$ cat src/rtl/i2s_tx.sv
// I2S transmitter: one-deep sample holding register feeding a 32-slot stereo frame (same word on both channels).
// Outputs change on the clk edge where bclk falls; s_ready drops the cycle after an accept and samples offered while it is low are dropped (overrun).
module i2s_tx #(
    parameter int unsigned DIV = 4
) (
    input  logic        clk,
    input  logic        rst,
    input  logic        en,
    input  logic [15:0] s_data,
    input  logic        s_valid,
    output logic        s_ready,
    output logic        bclk,
    output logic        lrclk,
    output logic        sdata,
    output logic        frame_start,
    output logic        underrun,
    output logic        overrun
);

    localparam logic [7:0] DIV_LAST = 8'(DIV - 1);

    typedef enum logic [1:0] {
        IDLE = 2'd0,
        RUN  = 2'd1,
        STOP = 2'd2
    } state_t;

    state_t      state_q;
    logic [7:0]  div_cnt_q;
    logic [4:0]  bit_cnt_q;
    logic [15:0] active_q;
    logic [15:0] hold_q;
    logic        hold_full_q;
    logic        stop_k0_q;
    logic        bclk_q;
    logic        lrclk_q;
    logic        sdata_q;
    logic        s_ready_q;
    logic        frame_start_q;
    logic        underrun_q;
    logic        overrun_q;

    logic        div_wrap;
    logic        fall;
    logic        k0;
    logic [4:0]  bit_cnt_d;
    logic [3:0]  bit_idx;
    logic        sdata_d;
    logic        lrclk_d;
    logic        accept;
    logic        load;
    logic        under;
    logic        hold_full_d;

    always_comb begin
        div_wrap    = (div_cnt_q == DIV_LAST);
        fall        = (state_q != IDLE) && div_wrap && bclk_q;
        bit_cnt_d   = bit_cnt_q + 5'd1;
        k0          = (bit_cnt_d == 5'd0);
        // Slot k carries bit (16 - k) mod 16: the LSB lands one slot late, in k=0 and k=16.
        bit_idx     = 4'd0 - bit_cnt_d[3:0];
        sdata_d     = active_q[bit_idx];
        lrclk_d     = bit_cnt_d[4];
        accept      = s_valid && s_ready_q;
        load        = fall && (state_q == RUN) && k0 && hold_full_q;
        under       = fall && (state_q == RUN) && k0 && !hold_full_q;
        hold_full_d = hold_full_q;
        if (accept) begin
            hold_full_d = 1'b1;
        end else if (load) begin
            hold_full_d = 1'b0;
        end
    end

    always_ff @(posedge clk or posedge rst) begin
        if (rst) begin
            state_q       <= IDLE;
            div_cnt_q     <= 8'd0;
            bit_cnt_q     <= 5'd31;
            active_q      <= 16'd0;
            hold_q        <= 16'd0;
            hold_full_q   <= 1'b0;
            stop_k0_q     <= 1'b0;
            bclk_q        <= 1'b0;
            lrclk_q       <= 1'b0;
            sdata_q       <= 1'b0;
            s_ready_q     <= 1'b1;
            frame_start_q <= 1'b0;
            underrun_q    <= 1'b0;
            overrun_q     <= 1'b0;
        end else begin
            frame_start_q <= load;
            underrun_q    <= under;
            overrun_q     <= s_valid && !s_ready_q;
            if (accept) begin
                hold_q <= s_data;
            end
            hold_full_q <= hold_full_d;
            s_ready_q   <= !hold_full_d;

            case (state_q)
                IDLE: begin
                    div_cnt_q <= 8'd0;
                    bit_cnt_q <= 5'd31;
                    active_q  <= 16'd0;
                    bclk_q    <= 1'b0;
                    lrclk_q   <= 1'b0;
                    sdata_q   <= 1'b0;
                    stop_k0_q <= 1'b0;
                    if (en) begin
                        state_q <= RUN;
                    end
                end
                RUN, STOP: begin
                    if (div_wrap) begin
                        div_cnt_q <= 8'd0;
                        bclk_q    <= !bclk_q;
                    end else begin
                        div_cnt_q <= div_cnt_q + 8'd1;
                    end
                    if (fall) begin
                        // STOP ends one slot after its k=0 edge, once the last right LSB is out.
                        if ((state_q == STOP) && stop_k0_q) begin
                            state_q   <= IDLE;
                            div_cnt_q <= 8'd0;
                            bit_cnt_q <= 5'd31;
                            active_q  <= 16'd0;
                            lrclk_q   <= 1'b0;
                            sdata_q   <= 1'b0;
                            stop_k0_q <= 1'b0;
                        end else begin
                            bit_cnt_q <= bit_cnt_d;
                            lrclk_q   <= lrclk_d;
                            sdata_q   <= sdata_d;
                            if (load) begin
                                active_q <= hold_q;
                            end
                            if ((state_q == STOP) && k0) begin
                                stop_k0_q <= 1'b1;
                            end
                        end
                    end
                    if ((state_q == RUN) && !en) begin
                        state_q   <= STOP;
                        stop_k0_q <= 1'b0;
                    end
                end
                default: begin
                    state_q <= IDLE;
                end
            endcase
        end
    end

    assign s_ready     = s_ready_q;
    assign bclk        = bclk_q;
    assign lrclk       = lrclk_q;
    assign sdata       = sdata_q;
    assign frame_start = frame_start_q;
    assign underrun    = underrun_q;
    assign overrun     = overrun_q;

endmodule

$ cat config.mk
export PLATFORM = ihp-sg13g2
export DESIGN_NAME = i2s_tx
export DESIGN_NICKNAME = d
export VERILOG_FILES = /design/src/rtl/i2s_tx.sv
export SDC_FILE = /design/constraint.sdc
export NUM_CORES = 1
export LEC_CHECK = 0
export BUFFER_PORTS_ARGS = -buffer_cell sg13g2_buf_2
export CAP_MARGIN = 30
export CORE_MARGIN = 17
export CORE_UTILIZATION = 35
export DETAILED_ROUTE_END_ITERATION = 16
export PLACE_DENSITY = 0.55
export SYNTH_ARGS = -nofsm -noshare
export SYNTH_HDL_FRONTEND = slang
export SYNTH_SLANG_ARGS = --single-unit
$ cat constraint.sdc
create_clock -name clk -period 2 [get_ports clk]
set_clock_uncertainty 0.15 [all_clocks]
set_input_delay 0.1 -clock clk [delete_from_list [all_inputs] [get_ports clk]]
set_output_delay 0.1 -clock clk [all_outputs]
set_load 0.02 [all_outputs]
==> results of run 1 <==
[Yosys cell counts, types with 2 or more instances]
master,count
mux4_1,5
buf_4,4
a21oi_1,9
nand4_1,3
nor2_1,15
a22oi_1,16
nand3_1,6
o21ai_1,47
nand3b_1,2
dfrbpq_1,56
nor3_1,5
a21o_1,2
buf_2,2
inv_1,28
a221oi_1,4
and2_1,22
buf_1,12
or4_1,2
nand2_1,29
nand2b_1,5
nor2b_1,6
[worst min path at each step]
| stage | start | to | slack [ns] | cells past startpoint |
|---|---|---|---|---|
| after global routing | rst | hold_q[7]$_DFFE_PP0P_ | 0.04 | 2 |
| after floorplan | en | state_q[0]$_DFFE_PP0P_ | 0.04 | 1 |
| after detailed placement | s_valid | overrun$_DFF_PP0_ | 0.11 | 2 |
| after CTS | rst | hold_q[7]$_DFFE_PP0P_ | 0.04 | 2 |
| after global placement | s_data[9] | hold_q[9]$_DFFE_PP0P_ | 0.11 | 3 |
| final | rst | hold_q[2]$_DFFE_PP0P_ | 0.04 | 2 |
[sequential cells by signal, summed over array words and instances (netlist names), 2 cells and up]
register	cells
bit_cnt_q	5
active_q	16
hold_q	16
state_q	2
div_cnt_q	8
[per-layer routing]
metal / GRT usage / vias up
Metal5: 0 / -
Metal4: 0 / 0
Metal3: 0.07880 / 21
Metal2: 0.1180 / 898
Metal1: - / 1156
[cell families (layout without fill, tap and decap cells)]
logic type,Yosys count,in the layout,synth area share
and+or+nand+nor,98,98,0.1734
AOI/OAI and AO/OA,78,78,0.1559
DFF,56,56,0.5590
buffers and inverters,47,113,0.06914
muxes,6,6,0.04252
[power by group through the flow]
| stage | Clock [µW] | Combinational (µW) | Sequential (µW) |
|---|---|---|---|
| 6_report | 393 | 721 | 1970 |
| 5_1_grt | 451 | 823 | 1990 |
| 4_1_cts | 411 | 732 | 1970 |
| 3_5_place_dp | 0 | 709 | 1990 |
| 3_3_place_gp | 0 | 701 | 1990 |
| 2_1_floorplan | 0 | 580 | 1960 |
[per-stage QoR]
step	setup WS, ns	hold slack [ns]	instance area [µm²]	total power, µW	util
finish	0.3579	0.04037	5617	3082	0.4195
global route	0.1908	0.04297	5617	3264	0.4195
CTS	0.3333	0.04128	5617	3111	0.4195
detailed placement	0.3430	0.1118	5193	2701	0.3878
global placement	0.3849	0.1096	5193	2689	0.3878
floorplan	0.5607	0.04013	4908	2543	-
[layout make-up]
type                       instances  share of cell area
timing repair buffer              76              0.1363
multi-input combinational        182              0.3249
clock buffer                       9             0.02326
inverter                          28             0.02713
sequential                        56              0.4884
[what timing repair did]
action                                 CTS  global route
setup buffers                            0             0
hold buffers                            18             0
setup endpoints to repair                0             0
endpoints found under the hold margin   19             0
==> results.md, run 1 <==
- WP buf/inv: 2
- Remaining Overflow, GRT: 0
- Fillers: 826
- Sequential cell area: 2743 µm²
- Crit Path Class: reg -> reg
- CTS clk-pin slew, worst paths: 0.05 ns
- Gpl congestion: 0.4582
- GRT Overall Usage: 0.04806
- P per Cell Area: 548.7 nW/µm²
- Vias in the first global route: 2,234
- Int Power: 2367 µW
- RSZ-0062 raised after global routing: no
- Metal4 wire length: 85 µm
- CTS tree: done
- Setup Viol. Count Final: 0
- Synth unique cells: 26
- Routed Antenna Nets: 0
- Kind of end point of the critical path: register
- Critical Path End: active_q[13]$_DFFE_PP0P_
- Core ar.: 13,390 µm²
- Req. time, crit path: 1.97 ns
- R2R depth: 7
- Yosys warnings: 1
- Final nets: 373
- Average wire per standard cell: 21.90 µm
- Max Used Layer: Metal4
- Critical path launch point type: register
- Seq pwr share: 0.638
- Largest net degree at the start of global routing: 9
- Multi-input gate area: 1825 µm²
- Vias: 2,075
- Relative slew slack: 0.8761
- Share of layout cells above drive strength 1: 0.1083
- CTS root buffer: buf_4
- Syn_area_per_cell: 17.22 µm²
- Final Hold Vio Count: 0
- Max Root-Sink Buffers: 2
- Status: completed
- Post-DP HPWL: 5.835 mm
- Clock share of power: 0.128
- CP delay by family, top: simple AND/OR/NAND/NOR gates
- Crit path from: bit_cnt_q[2]$_DFFE_PP1P_
- Leading cell type in the layout, fill and taps excluded: dfrbpq_1
- Post-Syn Instances: 285
- CTS buffer count: 9
- IO Pins: 27
- Vias per Instance: 5.912
- Final Max Slew Viols: 0
- Area Growth Syn to Fin: 14.45%
- Post-CTS sizing: 0
- Insertion delay to the later sink of the worst-skew pair: 0.24 ns
- R2R Setup Slk: 0.36 ns
- Most used cell, CP: buf_1
- Antenna cells: 0
- Synthesized Nets: 305
- Psw: 715.1 µW
- H-tree depth: 3
- Comb power frac: 0.234
- WL Metal3: 3.585 mm
- Worst-path cell chain: or4_1, nor2_1, nand4_1, buf_1, buf_1, a22oi_1, o21ai_1
- Die area: 23,230 µm²
- Largest stage delay, worst path: 0.28 ns
- Sw Ratio: 0.2320
- FF-to-FF End: active_q[13]$_DFFE_PP0P_
- LEAKAGE: 0.5116 µW
- DRC: 0
- Worst vdd ir: 5.547 mV
- Crit share post-route: 0.8210
- Fraction of the yosys area taken by sequential cells: 0.5590
- Area leader, netlist: dfrbpq_1
- IO Port Bufs: 26
- Peak Freq: 0.6090 GHz
- Iter 0 DRT Violations: 107
- WP data arrival: 1.61 ns
- Number of detailed-route iterations in the first pass: 4
- Ys flop type: dfrbpq_1
- Die W: 152.4 µm
- CP max-delay cell: dfrbpq_1
- Sink Count: 56
- Class of the worst hold path: in -> async
- CP Depth: 7
- Drt total wl: 7.687 mm
- Max-fanout violation count: 0
- Total of max-cap violations: 0
- Worst-path maximum fanout: 8
- Tapcells: 0
- Initial antenna violation count: 0
- Starting density of the core: 0.3665
- Synthesized cell area: 4908 µm²
- Most frequent cells in the layout: dfrbpq_1 (56), o21ai_1 (47), buf_1 (30), nand2_1 (29)
- Wl on Metal2: 4.016 mm
- Die height: 152.4 µm
- Yosys reg bits: 56
- R2R Path Start: bit_cnt_q[2]$_DFFE_PP1P_
- Worst-Margin Slew: 0.3107 ns
- Largest cells by area after synthesis: dfrbpq_1 (56%), o21ai_1 (8.7%), nand2_1 (4.3%)
- Setup TNS Final: 0 ns
- First-pass GRT wire length: 13.08 mm
- Top-area cell type share of the netlist area: 0.5590
- Post-Layout Cell Count: 351
- Crit path time final: 1.642 ns
- Std cell rows: 30
- Placed instance count: 324
(Power assumes the default switching activity.)
==> run 2: changes to the inputs <==
--- a/config.mk
+++ b/config.mk
@@ -10,7 +10,7 @@
 export CORE_MARGIN = 17
 export CORE_UTILIZATION = 35
 export DETAILED_ROUTE_END_ITERATION = 16
-export PLACE_DENSITY = 0.55
+export PLACE_DENSITY = 0.57
 export SYNTH_ARGS = -nofsm -noshare
 export SYNTH_HDL_FRONTEND = slang
 export SYNTH_SLANG_ARGS = --single-unit
==> constraint.sdc (replaced) <==
create_clock -name clk -period 1.5 [get_ports clk]
set_clock_uncertainty 0.15 [all_clocks]
set_input_delay 0.075 -clock clk [delete_from_list [all_inputs] [get_ports clk]]
set_output_delay 0.075 -clock clk [all_outputs]
set_load 0.02 [all_outputs]
==> run 2 against run 1 <==
Final area up 2.6%. Via count up 5.2%. Total power up 37%. Critical path depth down 1. Global-route usage up 0.20 points. Hold slack worse by 0.028 ns.
==> results.md, run 2 (same netlist as run 1, synthesis figures left out) <==
- Initial antenna violation count: 0
- Largest stage delay, worst path: 0.24 ns
- Sequential cell area: 2747 µm²
- First-pass GRT wire length: 13.57 mm
- FF-to-FF End: s_ready$_DFF_PP1_
- GRT Overall Usage: 0.05009
- Die W: 152.4 µm
- Starting density of the core: 0.3665
- Vias: 2,183
- R2R depth: 6
- CP max-delay cell: or4_1
- Tapcells: 0
- Final Hold Vio Count: 0
- Vias in the first global route: 2,294
- Largest net degree at the start of global routing: 9
- P per Cell Area: 731.4 nW/µm²
- Share of layout cells above drive strength 1: 0.1319
- Critical path launch point type: register
- Max-fanout violation count: 0
- Most frequent cells in the layout: dfrbpq_1 (54), o21ai_1 (47), buf_1 (35), buf_2 (31), nand2_1 (29)
- Std cell rows: 30
- Worst vdd ir: 5.558 mV
- Insertion delay to the later sink of the worst-skew pair: 0.24 ns
- Antenna cells: 0
- Multi-input gate area: 1825 µm²
- Die area: 23,230 µm²
- CTS buffer count: 9
- WP data arrival: 1.40 ns
- CTS root buffer: buf_4
- Req. time, crit path: 1.47 ns
- Total of max-cap violations: 0
- Kind of end point of the critical path: register
- R2R Path Start: div_cnt_q[4]$_DFFE_PP0P_
- Class of the worst hold path: in -> async
- Minimum hold slack: 0.01220 ns
- Status: completed
- Area Growth Syn to Fin: 17.49%
- CTS tree: done
- Place WS: 0.008516 ns
- Number of detailed-route iterations in the first pass: 6
- Max Root-Sink Buffers: 2
- Leading cell type in the layout, fill and taps excluded: dfrbpq_1
- LEAKAGE: 0.5041 µW
- IO Port Bufs: 26
- Fillers: 823
- Relative slew slack: 0.9007
- Vias per Instance: 5.997
- Worst-path cell chain: or4_1, nor4_2, buf_1, buf_1, nand3_1, a21o_1
- Final nets: 386
- Die height: 152.4 µm
- Peak Freq: 0.7030 GHz
- Gpl congestion: 0.4639
- R2R Setup Slk: 0.08 ns
- Remaining Overflow, GRT: 0
- Crit path time final: 1.422 ns
- Sink Count: 56
- Routed Antenna Nets: 0
- Most used cell, CP: buf_1
- Post-DP HPWL: 5.915 mm
- Worst-path maximum fanout: 3
- Iter 0 DRT Violations: 135
- Crit Path Class: reg -> reg
- Worst-Margin Slew: 0.2491 ns
- Core ar.: 13,390 µm²
- CTS clk-pin slew, worst paths: 0.05 ns
- IO Pins: 27
- Worst Slack Setup Final: 0.07755 ns
- Final Max Slew Viols: 0
- Setup Viol. Count Final: 0
- Average wire per standard cell: 22.23 µm
- H-tree depth: 3
- Drt total wl: 8.092 mm
- Crit share post-route: 0.9483
- Top flop regs: active_q (16), hold_q (16), div_cnt_q (8)
- DRC: 0
- Setup TNS Final: 0 ns
-- run 2: cell types whose count changed in the layout (fill, tap and decap cells not counted) --
cell / delta
buf_1: +5
buf_8: +1
buf_4: +4
dfrbpq_2: +2
buf_2: +3
dfrbpq_1: -2
-- run 2: how the worst max path moves through the flow --
| stage | from | to | slack [ns] | depth (start not counted) |
|---|---|---|---|---|
| finish | div_cnt_q[4]$_DFFE_PP0P_ | s_ready$_DFF_PP1_ | 0.08 | 6 |
| floorplan | rst | active_q[0]$_DFFE_PP0P_ | 0.09 | 1 |
| global route | div_cnt_q[7]$_DFFE_PP0P_ | s_ready$_DFF_PP1_ | -0.01 | 6 |
| global placement | div_cnt_q[5]$_DFFE_PP0P_ | active_q[2]$_DFFE_PP0P_ | 0.05 | 6 |
| detailed placement | div_cnt_q[5]$_DFFE_PP0P_ | active_q[8]$_DFFE_PP0P_ | 0.009 | 6 |
| CTS | div_cnt_q[5]$_DFFE_PP0P_ | active_q[2]$_DFFE_PP0P_ | 0.03 | 6 |
-- run 2: per-stage QoR --
step / util / total power [µW] / instances / area (µm²)
finish: 0.4306 / 4217 / 364 / 5766
global route: 0.4306 / 4464 / 364 / 5766
CTS: 0.4290 / 4247 / 362 / 5744
detailed placement: 0.3973 / 3685 / 335 / 5320
global placement: 0.3973 / 3674 / 335 / 5320
floorplan: - / 3391 / 285 / 4908
-- run 2: power by group --
group	switching, µW	internal [µW]
registers	90.1	2490
logic	590	508
clock network	314	222
-- run 2: critical path, delay by kind of cell (launching register included) --
kind	cells	cell delay, ns
AOI/OAI and AO/OA	1	0.16
buffers and inverters	2	0.22
DFF	1	0.19
and+or+nand+nor	3	0.60
-- run 2: layout make-up --
| cell class | count | area share |
|---|---|---|
| Multi-Input combinational cell | 182 | 0.3166 |
| Inverter | 28 | 0.02643 |
| Sequential cell | 56 | 0.4764 |
| Timing Repair Buffer | 89 | 0.1580 |
| Clock buffer | 9 | 0.02266 |
-- run 2: metal layers --
| metal | share of wire | routed length, µm | track usage | up-vias |
|---|---|---|---|---|
| Metal5 | 0.00062 | 5 | 0 | - |
| Metal4 | 0.013 | 107 | 0 | 2 |
| Metal3 | 0.46 | 3703 | 0.08341 | 31 |
| Metal2 | 0.53 | 4276 | 0.1213 | 963 |
| Metal1 | - | - | - | 1187 |
-- run 2: timing repair --
item / CTS / global route
pin swaps: 1 / 3
hold buffers: 18 / 0
endpoints found under the hold margin: 19 / 0
gates resized for setup: 0 / 4
setup endpoints to repair: 4 / 18
setup buffers: 0 / 2
==> run 3: changes to the inputs <==
--- a/config.mk
+++ b/config.mk
@@ -11,6 +11,7 @@
 export CORE_UTILIZATION = 35
 export DETAILED_ROUTE_END_ITERATION = 16
 export PLACE_DENSITY = 0.57
+export REMOVE_ABC_BUFFERS = 1
 export SYNTH_ARGS = -nofsm -noshare
 export SYNTH_HDL_FRONTEND = slang
 export SYNTH_SLANG_ARGS = --single-unit
==> run 3 against run 2 <==
Sequential share of layout area down 0.18 points. Sequential power barely moved. Final area increased by 0.25%. First-iteration DRC count fell by 26%. Utilization grew 0.11 points. Register-to-register slack about the same. Clock power is 2% lower. Hold slack better by 0.023 ns. Total power decreased by 0.59%. Final cell count grew 1.4%. Non-clock buffer count rose by 5. Die area unchanged.
==> results.md, run 3 (same netlist as run 1, synthesis figures left out) <==
- Post-DP HPWL: 5.909 mm
- LEAKAGE: 0.5027 µW
- Worst Slack Setup Final: 0.07970 ns
- Tapcells: 0
- Worst vdd ir: 6.808 mV
- Psw: 976.6 µW
- Critical path launch point type: register
- Setup TNS Final: 0 ns
- Vias per Instance: 5.786
- Total of max-cap violations: 0
- Leading cell type in the layout, fill and taps excluded: dfrbpq_1
- Max-fanout violation count: 0
- Class of the worst hold path: in -> async
- Die W: 152.4 µm
- Place WS: 0.02036 ns
- Average wire per standard cell: 21.55 µm
- Crit Path Class: reg -> reg
- Std cell rows: 30
- Drt total wl: 7.951 mm
- Int Power: 3215 µW
- Final nets: 391
- Req. time, crit path: 1.45 ns
- Design Area, Final: 5781 µm²
- Clock share of power: 0.125
- Antenna cells: 0
- Routed Antenna Nets: 0
- Most frequent cells in the layout: dfrbpq_1 (56), o21ai_1 (47), buf_1 (39), buf_2 (34), nand2_1 (29)
- Final Max Slew Viols: 0
- Worst-Margin Slew: 0.2645 ns
- Relative slew slack: 0.8945
- Status: completed
- IO Port Bufs: 26
- WP data arrival: 1.37 ns
- Final Util: 0.4317
- DRC: 0
- Remaining Overflow, GRT: 0
- Area Growth Syn to Fin: 17.78%
- Worst-path maximum fanout: 6
- Starting density of the core: 0.3665
- Core ar.: 13,390 µm²
- Initial antenna violation count: 0
- Share of layout cells above drive strength 1: 0.1274
- Comb power frac: 0.259
- IO Pins: 27
- Setup Viol. Count Final: 0
- CTS tree: done
- CTS buffer count: 9
- Largest net degree at the start of global routing: 9
- Cell Area, Placed: 5318 µm²
- Iter 0 DRT Violations: 100
- Kind of end point of the critical path: register
- H-tree depth: 3
- Number of detailed-route iterations in the first pass: 4
- Top flop regs: active_q (16), hold_q (16), div_cnt_q (8)
- Peak Freq: 0.7041 GHz
- Sink Count: 56
- Max Root-Sink Buffers: 2
- Fillers: 822
- Sw Ratio: 0.2329
- GRT Overall Usage: 0.04971
- Seq pwr share: 0.616
- Vias: 2,135
- Gpl congestion: 0.4561
- CTS root buffer: buf_4
- Die area: 23,230 µm²
- First-pass GRT wire length: 13.41 mm
- Final Hold Vio Count: 0
- Crit share post-route: 0.9469
- Final Power: 4192 µW
- Vias in the first global route: 2,300
- Die height: 152.4 µm
- Crit path time final: 1.420 ns
- CTS clk-pin slew, worst paths: 0.05 ns
- Insertion delay to the later sink of the worst-skew pair: 0.24 ns
- P per Cell Area: 725.2 nW/µm²
==> run 3: cell count changes in the layout (fill, tap and decap cells not counted) <==
cell      previous run  this run
buf_1               35        39
buf_2               31        34
buf_4               13        12
buf_8                1         0
dfrbpq_1            54        56
dfrbpq_2             2         0
==> run 3: timing repair <==
action	CTS	global route
setup endpoints to repair	0	26
hold buffers	18	0
gates resized for setup	0	0
hold endpoints to repair	19	0
setup buffers	0	5
==> run 3: cell type report <==
class | instances | area (µm²) | share of cell area
flip-flops and latches | 56 | 2743 | 0.4746
clock buffers | 9 | 130.6 | 0.02260
multi-input cells | 182 | 1825 | 0.3158
repair buffers | 94 | 929.0 | 0.1607
inverters | 28 | 152.4 | 0.02637
==> run 3: power by group through the flow <==
stage / clock network (µW) / logic [µW] / registers, µW
floorplan: 0 / 648 / 2660
global placement: 0 / 1040 / 2610
detailed placement: 0 / 1060 / 2610
CTS: 542 / 1090 / 2590
global route: 594 / 1230 / 2610
finish: 524 / 1080 / 2580
==> run 3: per-stage QoR <==
step	hold slack, ns	cells
after global placement	0.08453	337
after detailed placement	0.08709	337
final	0.03562	369
after floorplan	0.01513	266
after global routing	0.04952	369
after CTS	0.05163	364
==> run 3: worst paths after layout <==
path	slack [ns]	endpoint	cells after the start	start
worst max-delay path	0.08	div_cnt_q[7]$_DFFE_PP0P_	6	div_cnt_q[2]$_DFFE_PP0P_
worst min-delay path	0.04	hold_q[14]$_DFFE_PP0P_	2	rst
worst max register to register	0.08	div_cnt_q[7]$_DFFE_PP0P_	6	div_cnt_q[2]$_DFFE_PP0P_
worst min register to register	0.13	overrun$_DFF_PP0_	1	s_ready$_DFF_PP1_
max in group asynchronous	0.77	div_cnt_q[2]$_DFFE_PP0P_	4	rst
min in group clk	0.13	overrun$_DFF_PP0_	1	s_ready$_DFF_PP1_
==> run 3: routing by layer <==
layer / routed length, µm / GRT usage / share of wire / up-vias
Metal1: - / - / - / 1194
Metal2: 4263 / 0.1258 / 0.54 / 925
Metal3: 3598 / 0.07865 / 0.45 / 16
Metal4: 89 / 0 / 0.011 / 0
Metal5: 0 / 0 / 0 / -
==> run 3: critical path, stage by stage (launching register included) <==
cell	delay, ns
dfrbpq_1	0.19
buf_1	0.12
and4_1	0.22
and2_1	0.18
nand3_1	0.18
nand2b_1	0.13
a221oi_1	0.12
